### src/rtl/jtag_ir_dr_path.sv
// JTAG instruction/data register datapath driven by the TAP controller state code.
// Holds IR, BYPASS, IDCODE and USER registers and muxes the selected LSB onto TDO.
module jtag_ir_dr_path #(
  parameter int unsigned IR_W       = 4,
  parameter int unsigned DR_W       = 8,
  parameter logic [31:0] IDCODE_VAL = 32'h1000_0001
) (
  input  logic            clk,
  input  logic            TRST,
  input  logic [3:0]      tap_state,
  input  logic            TDI,
  output logic            TDO,
  output logic            tdo_en,
  output logic [IR_W-1:0] ir_out,
  output logic [DR_W-1:0] user_dr,
  output logic            user_upd
);

  localparam logic [3:0] S_TLR   = 4'h0;
  localparam logic [3:0] S_CAPDR = 4'h3;
  localparam logic [3:0] S_SHDR  = 4'h4;
  localparam logic [3:0] S_UPDDR = 4'h8;
  localparam logic [3:0] S_CAPIR = 4'hA;
  localparam logic [3:0] S_SHIR  = 4'hB;
  localparam logic [3:0] S_UPDIR = 4'hF;

  localparam logic [IR_W-1:0] IR_IDCODE = IR_W'(1);
  localparam logic [IR_W-1:0] IR_USER   = IR_W'(2);

  logic [IR_W-1:0] r_ir_sh;
  logic [IR_W-1:0] r_ir_out;
  logic            r_byp;
  logic [31:0]     r_id_sh;
  logic [DR_W-1:0] r_usr_sh;
  logic [DR_W-1:0] r_user_dr;
  logic            r_user_upd;

  logic            w_sel_id;
  logic            w_sel_usr;
  logic            w_sel_byp;
  logic [DR_W-1:0] w_usr_shift;

  // Any code other than IDCODE or USER falls through to BYPASS.
  assign w_sel_id    = (r_ir_out == IR_IDCODE);
  assign w_sel_usr   = (r_ir_out == IR_USER);
  assign w_sel_byp   = !(w_sel_id || w_sel_usr);
  assign w_usr_shift = DR_W'({TDI, r_usr_sh} >> 1);

  // Instruction shift and active-instruction registers.
  always_ff @(posedge clk or posedge TRST) begin
    if (TRST) begin
      r_ir_sh  <= '0;
      r_ir_out <= IR_IDCODE;
    end else if (tap_state == S_TLR) begin
      r_ir_sh  <= '0;
      r_ir_out <= IR_IDCODE;
    end else begin
      case (tap_state)
        S_CAPIR: r_ir_sh  <= IR_W'(1);
        S_SHIR:  r_ir_sh  <= {TDI, r_ir_sh[IR_W-1:1]};
        S_UPDIR: r_ir_out <= r_ir_sh;
        default: ;
      endcase
    end
  end

  // Data registers; only the register selected by ir_out captures or shifts.
  always_ff @(posedge clk or posedge TRST) begin
    if (TRST) begin
      r_byp      <= 1'b0;
      r_id_sh    <= '0;
      r_usr_sh   <= '0;
      r_user_dr  <= '0;
      r_user_upd <= 1'b0;
    end else if (tap_state == S_TLR) begin
      r_byp      <= 1'b0;
      r_id_sh    <= '0;
      r_usr_sh   <= '0;
      r_user_dr  <= '0;
      r_user_upd <= 1'b0;
    end else begin
      r_user_upd <= (tap_state == S_UPDDR) && w_sel_usr;
      case (tap_state)
        S_CAPDR: begin
          if (w_sel_byp) r_byp    <= 1'b0;
          if (w_sel_id)  r_id_sh  <= IDCODE_VAL;
          if (w_sel_usr) r_usr_sh <= r_user_dr;
        end
        S_SHDR: begin
          if (w_sel_byp) r_byp    <= TDI;
          if (w_sel_id)  r_id_sh  <= {TDI, r_id_sh[31:1]};
          if (w_sel_usr) r_usr_sh <= w_usr_shift;
        end
        S_UPDDR: begin
          if (w_sel_usr) r_user_dr <= r_usr_sh;
        end
        default: ;
      endcase
    end
  end

  // TDO is the pre-edge LSB of whichever register is shifting.
  always_comb begin
    TDO = 1'b0;
    case (tap_state)
      S_SHIR: TDO = r_ir_sh[0];
      S_SHDR: TDO = w_sel_id ? r_id_sh[0] : (w_sel_usr ? r_usr_sh[0] : r_byp);
      default: ;
    endcase
  end

  assign tdo_en   = (tap_state == S_SHIR) || (tap_state == S_SHDR);
  assign ir_out   = r_ir_out;
  assign user_dr  = r_user_dr;
  assign user_upd = r_user_upd;

endmodule

### config.mk
export PLATFORM = asap7
export DESIGN_NAME = jtag_ir_dr_path
export DESIGN_NICKNAME = d
export VERILOG_FILES = /design/src/rtl/jtag_ir_dr_path.sv
export SDC_FILE = /design/constraint.sdc
export NUM_CORES = 1
export LEC_CHECK = 0
export ABC_AREA = 1
export ABC_CLOCK_PERIOD_IN_PS = 455
export BUFFER_PORTS_ARGS = -buffer_cell BUFx2_ASAP7_75t_R
export CORE_MARGIN = 1.2
export CORE_UTILIZATION = 55
export CORNER = TC
export CTS_CLUSTER_DIAMETER = 40
export DETAILED_ROUTE_END_ITERATION = 6
export GPL_TIMING_DRIVEN = 0
export PLACE_DENSITY = 0.74
export REMOVE_ABC_BUFFERS = 1
export SYNTH_ARGS = -nofsm -noshare
export SYNTH_HDL_FRONTEND = slang
export SYNTH_SLANG_ARGS = --single-unit
### constraint.sdc
# times in ps, capacitances in fF
create_clock -name clk -period 455 [get_ports clk]
set_input_delay 91 -clock clk [delete_from_list [all_inputs] [get_ports clk]]
set_output_delay 91 -clock clk [all_outputs]
set_load 3 [all_outputs]
==> metrics.md, run 1 <==
| Metric | Value |
|---|---|
| Syn Std Cell Area | roughly 52 µm² |
| Post-Syn Area per Cell | 0.1464 µm² |
| Worst slew pin tran | 271.3 ps |
| Slew HR | between 10% and 20% |
| Non-filler cells, final | about 510 |
| Master cell of the clock root buffer | BUFx2_ASAP7_75t_R |
| M3 Wirelength | 418 µm |
| Period minus WS final | roughly 420 ps |
| Outcome | finished, final reports clean |
| Grt ovf | 0 |
| Worst VDD drop | about 0.0018 V |
| Fraction of registers with async set/reset | 100.0% |
| Post-DR wirelength/cell | approximately 1.6 µm |
| Max-capacitance violation count | 0 |
| Endpoint required time on the critical path | 364 ps |
| Final setup violation count | 0 |
| Global-route usage over all layers | roughly 7.2% |
| TritonCTS clock tree | done |
| Hold Buf Count CTS | 0 |
| Cell count after placement | roughly 500 |
| Standard cell core area | 91.34 µm² |
| Post-CTS setup-driven buffer insertion count | 0 |
| Number of CTS-inserted buffers | 9 |
| Die Y-Extent | roughly 12 µm |
| Synthesized netlist cell count | 356 |
| Number of cells upsized or downsized after cts | 0 |
| Kind of end point of the critical path | primary output |
| Seq/Total Area, Yosys | about 42% |
| Main flop type after synthesis | DFFASRHQNx1_ASAP7_75t_R |
| Number of warning messages in the yosys log | 1 |
| Level count of the clock H-tree | 3 |
| Seq cells post-synth | 58 |
| Final Instance Area | approximately 59 µm² |
| Count of TritonRoute iterations in the first routing pass | 2 |
| Detailed placer's ending HPWL | around 570 µm |
| Clock tree sinks | 58 |
| Pin count of the biggest net entering global routing | 46 |
| Number of placement rows | 35 |
| Hold Path Class | in -> async |
| Wire length on M2 | roughly 310 µm |
| Max-slew violations | 0 |
| Die W | 12.13 µm |
| Critical path type | in -> out |
| Endpoints failing hold | 0 |
| Wire length of the first global-routing pass | 1.422 mm |
| Wire length reported by the detailed router | between 800 and 900 µm |
| Worst setup SP type | input port |
| Count of fill cells added during filler insertion | around 480 |
| Number of remaining DRC errors | 0 |
| Die Area | between 100 and 150 µm² |
| Data arrival time of the critical path | 331 ps |
| # diodes | 0 |
| Effective utilization at floorplan | between 50% and 60% |
| Clock input transition at the sequential cells of the worst setup and hold paths | 35 ps |
| Instance area at placement | 57.90 µm² |
| NumNets Final | roughly 440 |
| Lkg Pwr | 41.34 nW |
| Cell variety after synth | 24 |
| Worst-path maximum fanout | 45 |
| Antenna-violating nets left | 0 |
| Vias in the first global route | approximately 3000 |
| Areal power density over the cells | a little over 7000 mW/mm² |
| Detailed Route Iter0 Violations | 71 |
| Routed wire length on M4 | roughly 52 µm |
| I/O Buffers | 21 |
| Final setup skew | 6.605 ps |
| Largest buffer count on any clock path | 2 |
| Final critical-path share of the clock period | around 93% |
| GPL Wtd Cong | 0.5082 |
| Achievable Freq | 2368 MHz |
| Fraction of final layout cells with drive strength greater than 1 | between 20 and 25% |
| Vias/cell | 6.129 |
| Setup repair after global routing missed its margin | no |
| Synthesis-to-layout area growth | 13.74% |
| Highest routed metal layer | M5 |
| Count of boundary I/O pins | 22 |
| Clock latency on the worst-skew pair | between 60 and 70 ps |
| Total number of vias | ~3100 |
-- where the power goes --
| group | switching (mW) | total [mW] | internal (mW) |
|---|---|---|---|
| registers | 0.0265 | 0.192 | 0.165 |
| clock network | 0.0620 | 0.0988 | 0.0368 |
| logic | 0.0812 | 0.134 | 0.0524 |
| total | 0.170 | 0.424 | 0.255 |
-- routing by layer --
layer / vias up / track usage [%]
M4: 24 / 1.926
M7: - / 0
M6: 0 / 0
M1: 1225 / -
M2: 1748 / 16.72
M5: 0 / 1.930
M3: 135 / 14.59
-- placed cells by master, fill, tap and decap left out --
cell type	Yosys	routed
NOR2x2_ASAP7_75t_R	35	35
OR3x1_ASAP7_75t_R	2	2
AOI21x1_ASAP7_75t_R	66	66
NAND2x2_ASAP7_75t_R	5	5
BUFx10_ASAP7_75t_R	0	4
INVx3_ASAP7_75t_R	1	2
INVx5_ASAP7_75t_R	0	2
OAI22x1_ASAP7_75t_R	13	13
BUFx12f_ASAP7_75t_R	3	1
DFFASRHQNx1_ASAP7_75t_R	58	58
BUFx2_ASAP7_75t_R	9	31
NAND3x1_ASAP7_75t_R	1	1
INVx1_ASAP7_75t_R	50	49
TIEHIx1_ASAP7_75t_R	1	58
AND2x2_ASAP7_75t_R	1	1
BUFx6f_ASAP7_75t_R	3	5
INVx4_ASAP7_75t_R	1	3
AND3x1_ASAP7_75t_R	1	1
NAND2x1_ASAP7_75t_R	18	18
NOR2x1_ASAP7_75t_R	48	48
OA21x2_ASAP7_75t_R	1	1
BUFx16f_ASAP7_75t_R	0	1
OAI21x1_ASAP7_75t_R	26	26
AO32x1_ASAP7_75t_R	1	1
AO21x1_ASAP7_75t_R	3	3
INVx2_ASAP7_75t_R	5	6
-- final timing paths --
kind                          endpoint    startpoint  cells past startpoint  slack, ps
setup / recovery                   TDO  tap_state[2]                      7         33
setup reg to reg           r_id_sh[28]     ir_out[2]                      7        128
max in group asynchronous  r_id_sh[10]          TRST                      4        323
hold reg to reg            r_id_sh[28]   r_id_sh[28]                      1         56
hold / removal              user_dr[4]          TRST                      2         35
min in group clk            r_ir_sh[3]           TDI                      2         43
-- cell type report --
class	count	area, µm²	area share, %
Sequential cell	58	21.99	37.09
Tie cell	58	2.537	4.279
Multi-Input combinational cell	221	25.22	42.55
Inverter	57	2.654	4.476
Timing Repair Buffer	31	3.455	5.829
Clock inverter	5	0.4520	0.7624
Tap cell	70	2.041	3.443
Clock buffer	11	0.9331	1.574
-- sequential cells by signal, summed over array words and instances, names as in the netlist --
signal	count
r_ir_sh	4
user_dr	8
r_byp	1
r_id_sh	32
ir_out	4
r_usr_sh	8
user_upd	1
-- cell families after synthesis --
| logic type | share of synthesized area (%) |
|---|---|
| compound gates | 25.15 |
| buf+inv | 9.343 |
| flops | 42.18 |
| other cells | 0.08392 |
| simple gates | 23.24 |
-- worst max-delay path, cell delays in order --
cell and delay (ps):
BUFx2_ASAP7_75t_R 21, INVx2_ASAP7_75t_R 15, NOR2x2_ASAP7_75t_R 15, NAND2x2_ASAP7_75t_R 104
AO21x1_ASAP7_75t_R 44, OAI21x1_ASAP7_75t_R 10, BUFx2_ASAP7_75t_R 24
-- cells in the mapped netlist (4+ instances only) --
master                   count  area, µm²
BUFx2_ASAP7_75t_R            9     0.6561
INVx2_ASAP7_75t_R            5     0.2916
NOR2x2_ASAP7_75t_R          35      5.103
NAND2x2_ASAP7_75t_R          5     0.7290
BUFx3_ASAP7_75t_R            4     0.3499
AOI21x1_ASAP7_75t_R         66      7.698
INVx1_ASAP7_75t_R           50      2.187
OAI22x1_ASAP7_75t_R         13      1.895
DFFASRHQNx1_ASAP7_75t_R     58      21.99
OAI21x1_ASAP7_75t_R         26      3.033
NAND2x1_ASAP7_75t_R         18      1.575
NOR2x1_ASAP7_75t_R          48      4.199
-- per-stage QoR --
stage	worst slack, ps	setup TNS (ps)	util (%)	power (mW)	hold slack (ps)
global placement	-227.1	-7275	61.26	0.3249	58.16
floorplan	-111.6	-3349	-	0.3109	53.82
finish	32.69	0	64.90	0.4242	34.76
detailed placement	-8.295	-20.64	63.38	0.3310	58.44
global route	18.57	0	64.90	0.4396	32.96
CTS	26.51	0	64.90	0.4267	35.00
No activity file was read; power rests on OpenSTA's default activity.
==> inputs of run 2 (changes only) <==
GPL_TIMING_DRIVEN = 1   (was 0)
HOLD_SLACK_MARGIN = 12.0   (was not set)
==> metrics.md, run 2 (synthesis results as in run 1) <==
| Metric | Value |
|---|---|
| Hold Buf Count CTS | 0 (unchanged) |
| Number of CTS-inserted buffers | 9 (unchanged) |
| Slew HR | 41.16% (was 15.23%) |
| Worst VDD drop | 0.001886 V (was 0.001845 V) |
| Clock latency on the worst-skew pair | 62 ps (was 64 ps) |
| Die Y-Extent | 12.13 µm (unchanged) |
| Register bank with the most flops | r_id_sh (unchanged) |
| Number of placement rows | 35 (unchanged) |
| Largest stage delay, worst path | 81 ps (was 104 ps) |
| Hold Path Class | in -> reg (was in -> async) |
| Master cell of the clock root buffer | BUFx2_ASAP7_75t_R (unchanged) |
| Worst setup SP type | flip-flop (was input port) |
| Vias/cell | 6.123 (was 6.129) |
| Endpoints failing hold | 0 (unchanged) |
| Total number of vias | 3098 (was 3132) |
| Total power | 433.1 µW (was 424.2 µW) |
| Count of boundary I/O pins | 22 (unchanged) |
| CP delay by family, top | flip-flops (was simple AND/OR/NAND/NOR gates) |
| Final critical-path share of the clock period | 86.73% (was 92.81%) |
| Outcome | finished, final reports clean (unchanged) |
| NumNets Final | 438 (was 443) |
| Wire length of the first global-routing pass | 1.375 mm (was 1.422 mm) |
| Instance area at placement | 56.47 µm² (was 57.90 µm²) |
| Post-DR wirelength/cell | 1.563 µm (was 1.569 µm) |
| Post-CTS setup-driven buffer insertion count | 0 (unchanged) |
| Detailed Route Iter0 Violations | 84 (was 71) |
| Most common cell after layout, fill and taps aside | AOI21x1_ASAP7_75t_R (unchanged) |
| Achievable Freq | 2534 MHz (was 2368 MHz) |
| Largest buffer count on any clock path | 2 (unchanged) |
| Max-slew violations | 0 (unchanged) |
| Worst-path maximum fanout | 3 (was 45) |
| Critical path type | reg -> out (was in -> out) |
| Register-to-register setup slack | 137 ps (was 128 ps) |
| Combined buffer and inverter count along the critical path | 3 (unchanged) |
| Number of cells upsized or downsized after cts | 0 (unchanged) |
| Cell count after placement | 490 (was 495) |
| CP Cell Sequence | NAND2x2, INVx2, NAND2x1, INVx1, AO21x1, OAI21x1, BUFx2 (was BUFx2, INVx2, NOR2x2, NAND2x2, AO21x1, OAI21x1, BUFx2) |
| Grt ovf | 0 (unchanged) |
| Die Area | 147.2 µm² (unchanged) |
| Effective utilization at floorplan | 57.06% (unchanged) |
| Period minus WS final | 394.6 ps (was 422.3 ps) |
| Final setup violation count | 0 (unchanged) |
| Kind of end point of the critical path | primary output (unchanged) |
| Clock input transition at the sequential cells of the worst setup and hold paths | 32 ps (was 35 ps) |
| Detailed placer's ending HPWL | 523.3 µm (was 571.8 µm) |
| # diodes | 0 (unchanged) |
| Setup repair after global routing missed its margin | no (unchanged) |
| Standard cell core area | 91.34 µm² (unchanged) |
| Synthesis-to-layout area growth | 11.44% (was 13.74%) |
| Number of remaining DRC errors | 0 (unchanged) |
| Level count of the clock H-tree | 3 (unchanged) |
| Worst slew pin tran | 188.3 ps (was 271.3 ps) |
| Count of TritonRoute iterations in the first routing pass | 4 (was 2) |
| Vias in the first global route | 3033 (was 3023) |
| Non-filler cells, final | 506 (was 511) |
| Areal power density over the cells | 7456 mW/mm² (was 7156 mW/mm²) |
| Count of fill cells added during filler insertion | 479 (was 477) |
| Clock tree sinks | 58 (unchanged) |
| Wire length reported by the detailed router | 791 µm (was 802 µm) |
| Max-capacitance violation count | 0 (unchanged) |
| Antenna-violating nets left | 0 (unchanged) |
| Fraction of final layout cells with drive strength greater than 1 | 21.10% (was 22.00%) |
| Endpoint required time on the critical path | 364 ps (about the same) |
| Global-route usage over all layers | 6.933% (was 7.194%) |
| TritonCTS clock tree | done (unchanged) |
| Lkg Pwr | 38.51 nW (was 41.34 nW) |
| CP max-delay cell | DFFASRHQNx1_ASAP7_75t_R (was NAND2x2_ASAP7_75t_R) |
| Final Instance Area | 58.09 µm² (was 59.28 µm²) |
| Die W | 12.13 µm (unchanged) |
| Pin count of the biggest net entering global routing | 41 (was 46) |
| Data arrival time of the critical path | 304 ps (was 331 ps) |
| Max reg flops | 32 (unchanged) |
| Final setup skew | 6.409 ps (was 6.605 ps) |
| Highest-count cells in the layout ignoring fill and taps | AOI21x1_ASAP7_75t_R (66), DFFASRHQNx1_ASAP7_75t_R (58), TIEHIx1_ASAP7_75t_R (58), INVx1_ASAP7_75t_R (49), NOR2x1_ASAP7_75t_R (48) (unchanged) |
| I/O Buffers | 21 (unchanged) |
| GPL Wtd Cong | 0.5256 (was 0.5082) |
==> run 2: cell count changes in the layout (fill, tap and decap cells not counted), sizes merged <==
cell | before | now
INV | 62 | 60
BUF | 42 | 39
==> run 2: final cells by class <==
type                       count  area [µm²]  area share (%)
tie                           58       2.537           4.367
timing repair buffer          26       2.027           3.489
sequential                    58       21.99           37.85
inverter                      57       2.654           4.568
tap                           70       2.041           3.514
multi-input combinational    221       25.22           43.42
clock inverter                 3      0.2333          0.4016
clock buffer                  13       1.385           2.385
==> run 2: path summary, 6_finish.rpt <==
path	startpoint	end	cells past startpoint
worst max-delay path	ir_out[2]	TDO	7
worst min-delay path	TDI	r_ir_sh[3]	2
worst max register to register	ir_out[2]	r_id_sh[19]	7
worst min register to register	r_id_sh[0]	r_id_sh[0]	1
max in group asynchronous	TRST	r_id_sh[6]	3
min in group asynchronous	TRST	user_dr[5]	2
==> run 2: where the power goes <==
| part | total, mW | internal, mW | switching [mW] |
|---|---|---|---|
| clock | 0.111 | 0.0536 | 0.0578 |
| combinational | 0.129 | 0.0487 | 0.0805 |
| sequential | 0.192 | 0.165 | 0.0270 |
==> run 2: through the flow <==
| stage | hold slack [ps] | utilization (%) | worst slack (ps) | TNS, ps |
|---|---|---|---|---|
| final | 46.05 | 63.59 | 60.36 | 0 |
| after CTS | 45.59 | 63.59 | 60.72 | 0 |
| after detailed placement | 57.87 | 61.82 | 93.73 | 0 |
| after global routing | 42.25 | 63.59 | 48.02 | 0 |
| after global placement | 57.37 | 61.82 | 92.84 | 0 |
| after floorplan | 53.82 | - | -111.6 | -3349 |
==> run 2: metal layers <==
layer	GRT usage, %	up-vias	wire, µm
M6	0	0	0
M7	0	-	0
M5	2.316	0	21
M3	14.34	113	414
M4	1.391	23	41
M2	15.81	1747	314
M1	-	1215	-
==> inputs of run 3 (changes only) <==
PLACE_DENSITY = 0.75   (was 0.74)
SKIP_CTS_REPAIR_TIMING = 1   (was not set)
==> metrics.md, run 3 (synthesis results as in run 1) <==
| Metric | Value |
|---|---|
| Antenna-violating nets left | 0 (unchanged) |
| Final critical-path share of the clock period | 85.93% (was 86.73%) |
| Total number of vias | 3120 (was 3098) |
| Clock input transition at the sequential cells of the worst setup and hold paths | 33 ps (was 32 ps) |
| Most common cell after layout, fill and taps aside | AOI21x1_ASAP7_75t_R (unchanged) |
| Synthesis-to-layout area growth | 11.33% (was 11.44%) |
| Total power | 425.6 µW (was 433.1 µW) |
| Register bank with the most flops | r_id_sh (unchanged) |
| Max reg flops | 32 (unchanged) |
| TritonCTS clock tree | done (unchanged) |
| Wire length on M2 | 324 µm (was 314 µm) |
| Vias in the first global route | 3009 (was 3033) |
| Grt ovf | 0 (unchanged) |
| Level count of the clock H-tree | 3 (unchanged) |
| Clock latency on the worst-skew pair | 62 ps (about the same) |
| Number of placement rows | 35 (unchanged) |
| Global-route usage over all layers | 7.002% (was 6.933%) |
| GPL Wtd Cong | 0.5671 (was 0.5256) |
| Vias/cell | 6.166 (was 6.123) |
| M3 Wirelength | 409 µm (was 414 µm) |
| NumNets Final | 439 (was 438) |
| Standard cell core area | 91.34 µm² (unchanged) |
| Last element of the critical path | TDO (unchanged) |
| Worst setup SP type | flip-flop (unchanged) |
| Launch point of the critical path | ir_out[2] (unchanged) |
| Die W | 12.13 µm (unchanged) |
| Worst reg2reg path startpoint | ir_out[2] (unchanged) |
| Outcome | finished, final reports clean (unchanged) |
| Worst-path maximum fanout | 3 (unchanged) |
| # diodes | 0 (unchanged) |
| Detailed placer's ending HPWL | 541.6 µm (was 523.3 µm) |
| Worst hold margin | 43.79 ps (was 46.05 ps) |
| Post-DR wirelength/cell | 1.577 µm (was 1.563 µm) |
| Kind of end point of the critical path | primary output (unchanged) |
| Endpoints failing hold | 0 (unchanged) |
| Period minus WS final | 391.0 ps (was 394.6 ps) |
| Max-slew violations | 0 (unchanged) |
| Highest-count cells in the layout ignoring fill and taps | AOI21x1_ASAP7_75t_R (66), DFFASRHQNx1_ASAP7_75t_R (58), TIEHIx1_ASAP7_75t_R (58), INVx1_ASAP7_75t_R (49), NOR2x1_ASAP7_75t_R (48) (unchanged) |
| Worst Reg-to-Reg Cells | 7 (unchanged) |
| Lkg Pwr | 38.49 nW (was 38.51 nW) |
| I/O Buffers | 21 (unchanged) |
| Effective utilization at floorplan | 57.06% (unchanged) |
| Utilization after layout | 63.53% (was 63.59%) |
| Setup repair after global routing missed its margin | no (unchanged) |
| Critical path type | reg -> out (unchanged) |
| Register-to-register setup slack | 139 ps (was 137 ps) |
| Worst slew pin tran | 160.3 ps (was 188.3 ps) |
| Wire length reported by the detailed router | 798 µm (was 791 µm) |
| Worst VDD drop | 0.001755 V (was 0.001886 V) |
| Count of boundary I/O pins | 22 (unchanged) |
| Final setup violation count | 0 (unchanged) |
| Slew HR | 49.89% (was 41.16%) |
| Fraction of final layout cells with drive strength greater than 1 | 21.10% (unchanged) |
| Final setup skew | 5.708 ps (was 6.409 ps) |
| Detailed Route Iter0 Violations | 48 (was 84) |
| RR Endpoint | r_id_sh[28] (was r_id_sh[19]) |
| Data arrival time of the critical path | 300 ps (was 304 ps) |
| Pin count of the biggest net entering global routing | 39 (was 41) |
| Routed wire length on M4 | 41 µm (unchanged) |
| Achievable Freq | 2558 MHz (was 2534 MHz) |
| Hold Path Class | in -> async (was in -> reg) |
| Endpoint required time on the critical path | 364 ps (about the same) |
| Largest buffer count on any clock path | 2 (unchanged) |
| Die Area | 147.2 µm² (unchanged) |
| Areal power density over the cells | 7333 mW/mm² (was 7456 mW/mm²) |
| Wire length of the first global-routing pass | 1.383 mm (was 1.375 mm) |
| Number of CTS-inserted buffers | 9 (unchanged) |
| Clock tree sinks | 58 (unchanged) |
| Die Y-Extent | 12.13 µm (unchanged) |
| Number of remaining DRC errors | 0 (unchanged) |
| Max-capacitance violation count | 0 (unchanged) |
| Count of TritonRoute iterations in the first routing pass | 3 (was 4) |
| Master cell of the clock root buffer | BUFx2_ASAP7_75t_R (unchanged) |
-- run 3: cell types whose count changed in the layout (fill, tap and decap cells not counted) --
| cell | previous run | this run |
|---|---|---|
| BUFx3_ASAP7_75t_R | 4 | 5 |
| BUFx8_ASAP7_75t_R | 3 | 2 |
| INVx3_ASAP7_75t_R | 3 | 2 |
| INVx5_ASAP7_75t_R | 0 | 1 |
-- run 3: worst min path at each step --
stage	from	slack [ps]	to	depth (start not counted)
2_1_floorplan	r_id_sh[0]	54	r_id_sh[0]	1
3_3_place_gp	r_id_sh[0]	57	r_id_sh[0]	1
3_5_place_dp	r_id_sh[0]	57	r_id_sh[0]	1
4_1_cts	TDI	43	r_ir_sh[3]	2
5_1_grt	TDI	40	r_ir_sh[3]	2
6_report	TRST	44	user_dr[4]	2
-- run 3: power breakdown --
group          internal [mW]  switching, mW
registers              0.165         0.0269
logic                 0.0489         0.0808
clock network         0.0468         0.0566
-- run 3: metal layers --
metal	vias to the layer above	track usage (%)	part of all wire [%]
M7	-	0	0
M6	0	0	0
M5	0	2.261	2.8
M4	23	1.552	5.1
M3	112	14.18	51
M2	1769	16.27	41
M1	1216	-	-
-- run 3: layout make-up --
cell class / instances / area (µm²)
tie cells: 58 / 2.537
multi-input cells: 221 / 25.22
clock buffers: 12 / 1.210
fillers: 472 / 33.32
flip-flops and latches: 58 / 21.99
well taps: 70 / 2.041
repair buffers: 27 / 2.114
inverters: 57 / 2.654
clock inverters: 3 / 0.2624
-- run 3: per-stage QoR --
stage                     setup slack [ps]  cell area (µm²)  instances  TNS [ps]
after floorplan                     -111.6            52.39        394     -3349
after global placement               99.31            56.56        491         0
after detailed placement             95.45            56.56        491         0
after CTS                            62.62            58.03        506         0
after global routing                 46.86            58.03        506         0
final                                64.03            58.03        506         0
-- run 3: worst max-delay path: stages, from the launching register on --
cell and delay, ps:
DFFASRHQNx1_ASAP7_75t_R 80, NAND2x2_ASAP7_75t_R 31, INVx2_ASAP7_75t_R 17, NAND2x1_ASAP7_75t_R 25
INVx1_ASAP7_75t_R 20, AO21x1_ASAP7_75t_R 27, OAI21x1_ASAP7_75t_R 13, BUFx2_ASAP7_75t_R 24
